File: config.mk
export PLATFORM = ihp-sg13g2
export DESIGN_NAME = alsu_op_sequencer
export DESIGN_NICKNAME = d
export VERILOG_FILES = /design/src/rtl/alsu_op_sequencer.sv
export SDC_FILE = /design/constraint.sdc
export NUM_CORES = 1
export LEC_CHECK = 0
export ABC_AREA = 1
export BUFFER_PORTS_ARGS = -buffer_cell sg13g2_buf_4
export CELL_PAD_IN_SITES_DETAIL_PLACEMENT = 2
export CELL_PAD_IN_SITES_GLOBAL_PLACEMENT = 2
export CORE_AREA = 20 20 120 123
export CTS_BUF_LIST = sg13g2_buf_2 sg13g2_buf_4 sg13g2_buf_8
export DETAILED_ROUTE_END_ITERATION = 8
export DIE_AREA = 0 0 140 143
export PLACE_DENSITY = 0.9
export SYNTH_ARGS = -nofsm -noshare
export SYNTH_HDL_FRONTEND = slang
export SYNTH_SLANG_ARGS = --single-unit
File: constraint.sdc
create_clock -name clk -period 1.85 [get_ports clk]
set_clock_uncertainty 0.15 [all_clocks]
set_input_delay 0.185 -clock clk [delete_from_list [all_inputs] [get_ports clk]]
set_output_delay 0.185 -clock clk [all_outputs]
set_load 0.02 [all_outputs]
File: src/rtl/alsu_op_sequencer.sv
// alsu_op_sequencer: drives a 4-bit ALSU from a small 4-entry register file.
// Each command goes through three steps. IDLE accepts and latches the command.
// EXEC presents the operands to the ALSU and writes the result back.
// DONE holds the result until the consumer takes it.
// Optional macro ALSU_SEQ_CARRY_CHAIN_EN feeds the carry flag into alu_cin
// during EXEC so that multi-word adds can chain their carries.
`timescale 1ns/1ps
module alsu_op_sequencer (
  input  logic       clk,
  input  logic       rst,
  input  logic       cmd_valid,
  output logic       cmd_ready,
  input  logic [3:0] cmd_op,
  input  logic [1:0] cmd_ra,
  input  logic [1:0] cmd_rb,
  input  logic [1:0] cmd_rd,
  input  logic [3:0] cmd_imm,
  output logic [3:0] alu_a,
  output logic [3:0] alu_b,
  output logic [3:0] alu_s,
  output logic       alu_cin,
  input  logic [3:0] alu_f,
  input  logic       alu_cout,
  output logic       res_valid,
  input  logic       res_ready,
  output logic [3:0] res_data,
  output logic       flag_z,
  output logic       flag_c
);

  typedef enum logic [1:0] {IDLE, EXEC, DONE} state_t;

  localparam logic [3:0] OP_LOAD = 4'b1110;

  state_t     state;
  state_t     state_next;

  logic [3:0] op_q;
  logic [3:0] imm_q;
  logic [1:0] ra_q;
  logic [1:0] rb_q;
  logic [1:0] rd_q;

  logic [3:0] regs [4];
  logic [3:0] res_q;
  logic       z_q;
  logic       c_q;

  logic [3:0] wb_data;

  // State register; reset wins over any handshake on the same edge
  always_ff @(posedge clk) begin
    if (rst) state <= IDLE;
    else     state <= state_next;
  end

  // Next-state: one cycle in EXEC, then wait in DONE for the consumer
  always_comb begin
    state_next = state;
    case (state)
      IDLE:    if (cmd_valid) state_next = EXEC;
      EXEC:    state_next = DONE;
      DONE:    if (res_ready) state_next = IDLE;
      default: state_next = IDLE;
    endcase
  end

  // Command latch, loaded only on an accepted handshake in IDLE
  always_ff @(posedge clk) begin
    if (rst) begin
      op_q  <= '0;
      imm_q <= '0;
      ra_q  <= '0;
      rb_q  <= '0;
      rd_q  <= '0;
    end else if (state == IDLE && cmd_valid) begin
      op_q  <= cmd_op;
      imm_q <= cmd_imm;
      ra_q  <= cmd_ra;
      rb_q  <= cmd_rb;
      rd_q  <= cmd_rd;
    end
  end

  // Writeback value: LOAD bypasses the ALSU, every other code takes its result
  always_comb begin
    wb_data = (op_q == OP_LOAD) ? imm_q : alu_f;
  end

  // Register file, result and flags update only on the edge leaving EXEC
  always_ff @(posedge clk) begin
    if (rst) begin
      for (int i = 0; i < 4; i++) regs[i] <= '0;
      res_q <= '0;
      z_q   <= 1'b1;
      c_q   <= 1'b0;
    end else if (state == EXEC) begin
      regs[rd_q] <= wb_data;
      res_q      <= wb_data;
      z_q        <= (wb_data == 4'd0);
      if (op_q != OP_LOAD) c_q <= alu_cout;
    end
  end

  // Outputs: ALSU inputs are live only in EXEC and read pre-write register values
  always_comb begin
    cmd_ready = (state == IDLE);
    res_valid = (state == DONE);
    alu_a     = '0;
    alu_b     = '0;
    alu_s     = '0;
    alu_cin   = 1'b0;
    if (state == EXEC) begin
      alu_a = regs[ra_q];
      alu_b = regs[rb_q];
      alu_s = op_q;
`ifdef ALSU_SEQ_CARRY_CHAIN_EN
      alu_cin = c_q;
`else
      alu_cin = 1'b0;
`endif
    end
  end

  assign res_data = res_q;
  assign flag_z   = z_q;
  assign flag_c   = c_q;

endmodule
Word level (Yosys, flattened, before mapping):

Memories as Yosys holds them, arrays and structs flattened. A register that Yosys moved wholly into a read port is not among the register bits.
Index checks and enable logic that the tools add are counted.

* input port bits: 23
* output and inout port bits: 21
* register bits: 22
* memories: 1
* memory bits (writable): 16

Memories
* regs: depth 4, width 4, rd ports 2, clocked after memory_dff 2, write ports 4, line 44 `logic [3:0] regs [4];`

* multiplexer cells: 19
* eq/ne operators: 6
* reduce and logical (&&, ||, !) cells: 6

Operators by type and width (number)
* $mux 4: 5
* $mux 2: 7
* $mux 1: 6
* $pmux 2 s3: 1
* $eq 4x4->1 const B: 1
* $logic_not 4->1: 1
* $ne 4x4->1 const B: 1
* $reduce_and 2->1: 2
* $reduce_or 4->1: 1
* $eq 2x1->1 const B: 1
* $eq 2x2->1 const B: 1
* $logic_not 2->1: 1
* $ne 2x1->1 const B: 1
* $ne 2x2->1 const B: 1
* $logic_and 1x1->1: 1

Depth between registers and ports, before layout:

Gate-level depths: netlist of run 1.

* word-level depth: 6
* depth in mapped cells: 8
* mapped depth without buffers: 8

Worst setup path after synthesis of run 1:

No wires, ideal clock.

* kind: reg2reg
* start: reg state[0]
* end: reg with a tool-made name
* arrival time: 0.809 ns
* required time: 1.573 ns
* buffers on the path: 2
* path slack: 0.763 ns
* stages on the path, launching flop included: 6
* cells stage by stage: dfrbpq_1 nor2_1 nand2_1 buf_1 buf_2 a21oi_1

RTL lines
* from (decl): line 35 `state_t state;`
* from (signal assigned): line 54 `else state <= state_next;`

==> results.md, run 1 <==
- Outcome: complete, no violations
- Critical Path RT: 1.51 ns
- Total power: 1.90 mW
- Int Pwr: 1.55 mW
- Top delay family on crit path: buffers and inverters
- Tmin final: 1.46 ns
- Flops & latches, synth: 42
- Max IR drop VDD: 5.46 mV
- H-tree depth: 3
- TritonCTS clock tree: built
- Post-synthesis compound-gate area fraction: 0.223
- Synth Warn #: 1
- Clock share of power: 0.212
- Final layout net count: 373
- Area grow syn2layout: 31.2%
- Sequential share of power: 0.685
- Net switching power: between 0.3 and 0.4 mW
- Max Fclk: 684 MHz
- R2r startpoint: op_q[3]$_SDFFE_PP0P_
- Clk slew on worst S/H paths: 0.05 ns
- Cts repair resizes: 0
- Starting density of the core: 0.378
- Die X: 140 um
- Final Hold Vio Count: 0
- Fin crit share: 0.791
- DRC violations left: 0
- Kind of critical path: reg2out
- WHS: ~0.019 ns
- Largest family of logic cells by synthesized area: compound AO/OA/AOI/OAI gates
- Detail Placement HPWL: ~7.0 mm
- FF-to-FF path depth: 6
- Vias in the first global route: 2097
- Full die area: 20000 um2
- Routed Metal2 length: around 5 mm
- Worst min-delay path startpoint: cmd_rd[1]
- Vias/cell: roughly 5.4
- Simple-Gate Fraction of Synth Area: 0.141
- Setup crit end kind: output pin
- RD Place Congestion: ~0.52
- Post-Syn Area: ~3700 um2
- XOR/XNOR Fraction of Synth Area: 0
- Slew HR: 0.910
- Hold WC Path Type: in2reg
- All-layer global routing usage: 0.0641
- Core Region: 9810 um2
- Sequential area share after synthesis: 0.555
- Worst r2r dst: regs[2][0]$_SDFFCE_PN0P_
- Row count: 26
- Reg2reg setup slack: 0.48 ns
- Crit-path max FO: 8
- Tap cells: 0
- Pin count of the biggest net entering global routing: 9
- Placed Cells: 334
- Logic pwr share: 0.103
- Critical-path top delay cell: dfrbpq_1
- Synth Area per Inst: 14.9 um2
- GR Overflow Total: 0
- Vias: 1897
- Leakage power: approximately 320 nW
- Cell Chain, Critical Path: buf_1 > inv_1 > a21oi_1 > o21ai_1 > a21oi_1 > buf_4
- MaxCap Viol Count: 0
- DR WL/cell: 25.4 um
- Max-fanout violation count: 0
- Ant diodes: 0
- Clock Latency Late Sink: ~0.23 ns
- Chip Height: around 140 um
- Max clock buf depth: 2
- Clock sinks: 42
- DR iter-0 viols: 82
- Max Slew Vio Count: 0
- Wire length on Metal4: about 84 um
- DR pass1 iterations: 4
- Fin util: 0.496
- RSZ-0062 raised after global routing: false
- Filler-free cell count of the finished design: between 300 and 400
- Unique masters post-synth: 19
- Final setup viols: 0
- Actual transition at the worst max-transition pin: 0.225 ns
- Hold Crit Depth: 3
- Antenna-violating nets left: 0
- Fill cell count: 667
- Pwr/cell area: 391 nW/um2
- Routed length on Metal3: 3.93 mm
- First-pass GRT wire length: 13.8 mm
- Hold EP: rd_q[1]$_SDFFE_PP0P_
- Worst path bufs/invs: 3
- Mux cell area share after synthesis: 0
- Switching share of power: 0.185
- Synth Instances: 249
- Num ports: 44
- Total negative slack: 0 ns
- Port Buf Inserts: 42
- Total wire length: 9.00 mm
- Startpoint types: register
- CTS Buf Count: 9
- Root Buffer: buf_4
- Share of cells above drive strength 1: 0.158
- Most frequent CP cell: a21oi_1
- Max incr delay on CP: 0.23 ns
- Antenna violations before repair: 0
- Crit path DAT: 1.13 ns
## synthesized netlist by cell type
library cell	count	share of area
o21ai_1	48	0.12
a21oi_1	43	0.11
dfrbpq_1	42	0.56
nand2_1	36	0.070
inv_1	35	0.051
nor2_1	14	0.027
buf_1	8	0.016
nand3_1	7	0.017
nor3_1	3	0.0073
inv_2	2	0.0039
nand2b_1	2	0.0049
nor2_2	2	0.0059
and2_1	1	0.0024
buf_2	1	0.0024
buf_4	1	0.0039
nand2_2	1	0.0029
nor2b_1	1	0.0024
tiehi	1	0.0020
tielo	1	0.0020
## worst max-delay path by stage
stage               cells past startpoint              endpoint                   from  slack, ns
floorplan                               5              register  state[0]$_SDFFE_PP0P_       0.76
global placement                        6  rd_q[1]$_SDFFE_PP0P_  state[0]$_SDFFE_PP0P_       0.61
detailed placement                      8  regs[3][1]$_DFFE_PP_   op_q[3]$_SDFFE_PP0P_       0.54
CTS                                     6              alu_a[2]               register       0.36
global route                            6              alu_a[2]               register       0.26
finish                                  6              alu_a[2]               register       0.39
## kinds of logic after synthesis
| kind of cell | Yosys count |
|---|---|
| buffers and inverters | 47 |
| DFF | 42 |
| AOI/OAI and AO/OA | 91 |
| and+or+nand+nor | 67 |
| other | 2 |
## registers in the layout, summed over array words and instances (netlist names), named ones only
name	count
ra_q	2
regs	16
flag_c	1
rb_q	2
op_q	4
imm_q	4
res_data	4
flag_z	1
rd_q	2
state	2
## stage by stage
stage | cell area (um2) | setup WS [ns]
after floorplan | 4000 | 0.763
after global routing | 4860 | 0.260
after detailed placement | 4620 | 0.535
after CTS | 4830 | 0.361
after global placement | 4620 | 0.615
final | 4860 | 0.387
## tightest hold or removal path: stages
cell and delay, ns:
buf_4 0.06, o21ai_1 0.09, a21oi_1 0.03
## metal layers
layer,track usage,share of wire,vias to the layer above
Metal2,0.165,0.55,873
Metal5,0,0,-
Metal1,-,-,1010
Metal4,0,0.0093,0
Metal3,0.100,0.44,14
## power groups by stage
stage               Sequential (mW)  Combinational, mW  Clock (mW)
floorplan                      1.31              0.102           0
finish                         1.30              0.196       0.403
detailed placement             1.32              0.186           0
global route                   1.30              0.220       0.450
global placement               1.32              0.180           0
CTS                            1.30              0.192       0.419
## cells in the final DEF (no fill, tap or decap)
cell and count:
nor2_2 2, nor3_1 3, buf_1 12, tielo 1, nor2_1 14, nand2_1 36, nor2b_1 1, nand2_2 1
and2_1 1, dfrbpq_1 42, nand3_1 7, inv_1 41, o21ai_1 48, tiehi 42, buf_4 51, inv_2 2
nand2b_1 2, a21oi_1 43, dlygate4sd3_1 5
## cell type report
class,count,area [um2],area share
inverters,37,205,0.0421
multi-input cells,158,1350,0.277
tie cells,43,312,0.0642
clock buffers,9,131,0.0269
repair buffers,59,778,0.160
flip-flops and latches,42,2060,0.423
clock inverters,6,32.7,0.00671
## what timing repair did
action | 4_1_cts | 5_1_grt
hold buffers | 3 | 2
setup buffers | 0 | 0
hold endpoints to repair | 3 | 2
Note: power is estimated with default switching activity, not from simulation.
==> run 2: changes to the inputs <==
--- a/config.mk
+++ b/config.mk
@@ -9,11 +9,11 @@
 export BUFFER_PORTS_ARGS = -buffer_cell sg13g2_buf_4
 export CELL_PAD_IN_SITES_DETAIL_PLACEMENT = 2
 export CELL_PAD_IN_SITES_GLOBAL_PLACEMENT = 2
-export CORE_AREA = 20 20 120 123
+export CORE_AREA = 20 20 123 126
 export CTS_BUF_LIST = sg13g2_buf_2 sg13g2_buf_4 sg13g2_buf_8
 export DETAILED_ROUTE_END_ITERATION = 8
-export DIE_AREA = 0 0 140 143
-export PLACE_DENSITY = 0.9
+export DIE_AREA = 0 0 143 146
+export PLACE_DENSITY = 0.86
 export SYNTH_ARGS = -nofsm -noshare
 export SYNTH_HDL_FRONTEND = slang
 export SYNTH_SLANG_ARGS = --single-unit
==> constraint.sdc (replaced) <==
create_clock -name clk -period 1.5 [get_ports clk]
set_clock_uncertainty 0.15 [all_clocks]
set_input_delay 0.15 -clock clk [delete_from_list [all_inputs] [get_ports clk]]
set_output_delay 0.15 -clock clk [all_outputs]
set_load 0.02 [all_outputs]
==> run 2 against run 1 <==
Compared with the run above:
- combinational power up 29%
- power is 24% higher
- register-to-register slack worse by 0.17 ns
- global-route usage is 0.18 points lower
- count of clock-buffer cells in the layout unchanged
- first-iteration DRC count is the same
- critical path depth is the same
- die area increased by 4.3%
==> results.md, run 2 (synthesis results as in run 1) <==
- Clock Latency Late Sink: 0.23 ns (about the same)
- R2r startpoint: state[1]$_SDFFE_PP0P_
- Switching share of power: 0.184 (-0.000945)
- DRC violations left: 0 (unchanged)
- Area grow syn2layout: 35.6%
- Root Buffer: buf_4
- Total negative slack: 0 ns (unchanged)
- Core Region: 10500 um2 (+6.8%)
- GR Overflow Total: 0 (unchanged)
- Actual transition at the worst max-transition pin: 0.213 ns (-0.0119 ns)
- DR pass1 iterations: 6 (+2)
- Antenna violations before repair: 0 (unchanged)
- Crit-path max FO: 8 (unchanged)
- Placed Cells: 338 (+1.2%)
- Starting density of the core: 0.354 (-0.0242)
- Vias in the first global route: 2158 (+2.9%)
- Max clock buf depth: 2 (unchanged)
- MaxCap Viol Count: 0 (unchanged)
- Fill cell count: 696 (+4.3%)
- Max Fclk: 726 MHz
- H-tree depth: 3 (unchanged)
- Outcome: complete, no violations
- Tmin final: 1.38 ns
- Critical Path RT: 1.20 ns (-0.31 ns)
- Most frequent cells in the layout: buf_4, o21ai_1, a21oi_1, dfrbpq_1, tiehi
- Final setup viols: 0 (unchanged)
- Die X: 143 um (+2.1%)
- Total wire length: 9.02 mm (+0.21%)
- Clock share of power: 0.211 (about the same)
- Logic pwr share: 0.107 (+0.004)
- Row count: 27 (+3.8%)
- RSZ-0062 raised after global routing: false
- Commonest non-fill, non-tap cell in the layout: buf_4
- Clk slew on worst S/H paths: 0.04 ns (about the same)
- DR iter-0 viols: 82 (unchanged)
- Port Buf Inserts: 42 (unchanged)
- Startpoint types: register
- First-pass GRT wire length: 14.2 mm (+2.8%)
- Kind of critical path: reg2out
- Ant diodes: 0 (unchanged)
- Crit path DAT: 1.08 ns (-0.05 ns)
- FF-to-FF path depth: 7 (+1)
- Int Pwr: 1.92 mW (+24%)
- WHS: 0.00416 ns (-0.0145 ns)
- Worst min-delay path startpoint: cmd_rb[1]
- Hold WC Path Type: in2reg
- Slew HR: 0.915 (+0.00476)
- Net switching power: 0.435 mW (+23%)
- Share of cells above drive strength 1: 0.156 (-0.00245)
- Largest Register: regs
- CTS Buf Count: 9 (unchanged)
- Hold EP: rb_q[1]$_SDFFE_PP0P_
- Max FFs per register: 16 (unchanged)
- Full die area: 20900 um2 (+4.3%)
- Sequential share of power: 0.683 (-0.002)
- RD Place Congestion: 0.509 (-1.7%)
- Final layout net count: 385 (+3.2%)
- Detail Placement HPWL: 7.02 mm (+1.0%)
- All-layer global routing usage: 0.0623 (-0.00178)
- Clock sinks: 42 (unchanged)
- Setup crit end kind: output pin
- Filler-free cell count of the finished design: 366 (+3.4%)
- Tap cells: 0 (unchanged)
- Vias: 1883 (-0.74%)
- Final Hold Vio Count: 0 (unchanged)
- Worst r2r dst: regs[0][0]$_SDFFCE_PN0P_
- PnR worst setup slack: 0.123 ns (-0.264 ns)
- Max IR drop VDD: 4.79 mV (-12%)
- Hold Crit Depth: 3 (unchanged)
- Fin crit share: 0.918
- Chip Height: 146 um (+2.1%)
- Antenna-violating nets left: 0 (unchanged)
- Max Slew Vio Count: 0 (unchanged)
- Reg2reg setup slack: 0.31 ns (-0.17 ns)
- Vias/cell: 5.14 (-4.0%)
- TritonCTS clock tree: built
- Pre-CTS setup slack: 0.326 ns (-0.210 ns)
- DR WL/cell: 24.7 um (-3.1%)
- Pwr/cell area: 469 nW/um2 (+20%)
- Total power: 2.36 mW (+24%)
- Pin count of the biggest net entering global routing: 9 (unchanged)
- Num ports: 44 (unchanged)
- Max-fanout violation count: 0 (unchanged)
- Leakage power: 360 nW (+12%)
## run 2: cell types whose count changed in the layout (fill, tap and decap cells not counted), sizes merged
cell         before  now
buf              63   67
dlygate4sd3       5   13
## run 2: area by class of cell
cell class / instances / area [um2] / share of cell area
inverter: 37 / 207 / 0.0412
clock buffer: 9 / 131 / 0.0260
timing repair buffer: 71 / 938 / 0.187
sequential: 42 / 2060 / 0.409
clock inverter: 6 / 32.7 / 0.00650
multi-input combinational: 158 / 1350 / 0.268
tie: 43 / 312 / 0.0621
## run 2: power by group through the flow
stage	Clock [mW]	Sequential, mW	Combinational [mW]
3_3_place_gp	0	1.63	0.222
4_1_cts	0.515	1.61	0.250
2_1_floorplan	0	1.62	0.126
6_report	0.496	1.61	0.252
3_5_place_dp	0	1.63	0.228
5_1_grt	0.558	1.61	0.284
## run 2: per-layer routing
layer	part of all wire	vias up	routed length, um	GRT usage
Metal5	0	-	0	0
Metal4	0.0045	0	41	0
Metal3	0.42	8	3760	0.0934
Metal2	0.58	839	5220	0.163
Metal1	-	1036	-	-
## run 2: through the flow
stage,utilization,instance area (um2)
finish,0.479,5030
global route,0.479,5030
CTS,0.479,5020
detailed placement,0.443,4650
global placement,0.443,4650
floorplan,-,4000
## run 2: critical path, cell delays in order (launching register included)
cell	delay, ns
dfrbpq_1	0.19
inv_2	0.04
nand2_2	0.05
buf_1	0.14
buf_1	0.17
a21oi_1	0.12
buf_4	0.13
## run 2: timing repair
| action | 4_1_cts | 5_1_grt |
|---|---|---|
| hold buffers | 13 | 0 |
| endpoints found under the setup margin | 0 | 1 |
| setup buffers | 0 | 0 |
| gates resized for setup | 0 | 1 |
| endpoints found under the hold margin | 15 | 0 |
## run 2: worst max path at each step
stage | slack (ns) | to | cells after the start | start
2_1_floorplan | 0.41 | register | 5 | state[0]$_SDFFE_PP0P_
3_3_place_gp | 0.37 | regs[0][3]$_SDFFCE_PN0P_ | 7 | op_q[0]$_SDFFE_PP0P_
3_5_place_dp | 0.33 | regs[3][0]$_DFFE_PP_ | 7 | state[1]$_SDFFE_PP0P_
4_1_cts | 0.09 | alu_a[3] | 6 | state[1]$_SDFFE_PP0P_
5_1_grt | 0.007 | alu_a[3] | 6 | state[1]$_SDFFE_PP0P_
6_report | 0.12 | alu_b[3] | 6 | state[1]$_SDFFE_PP0P_
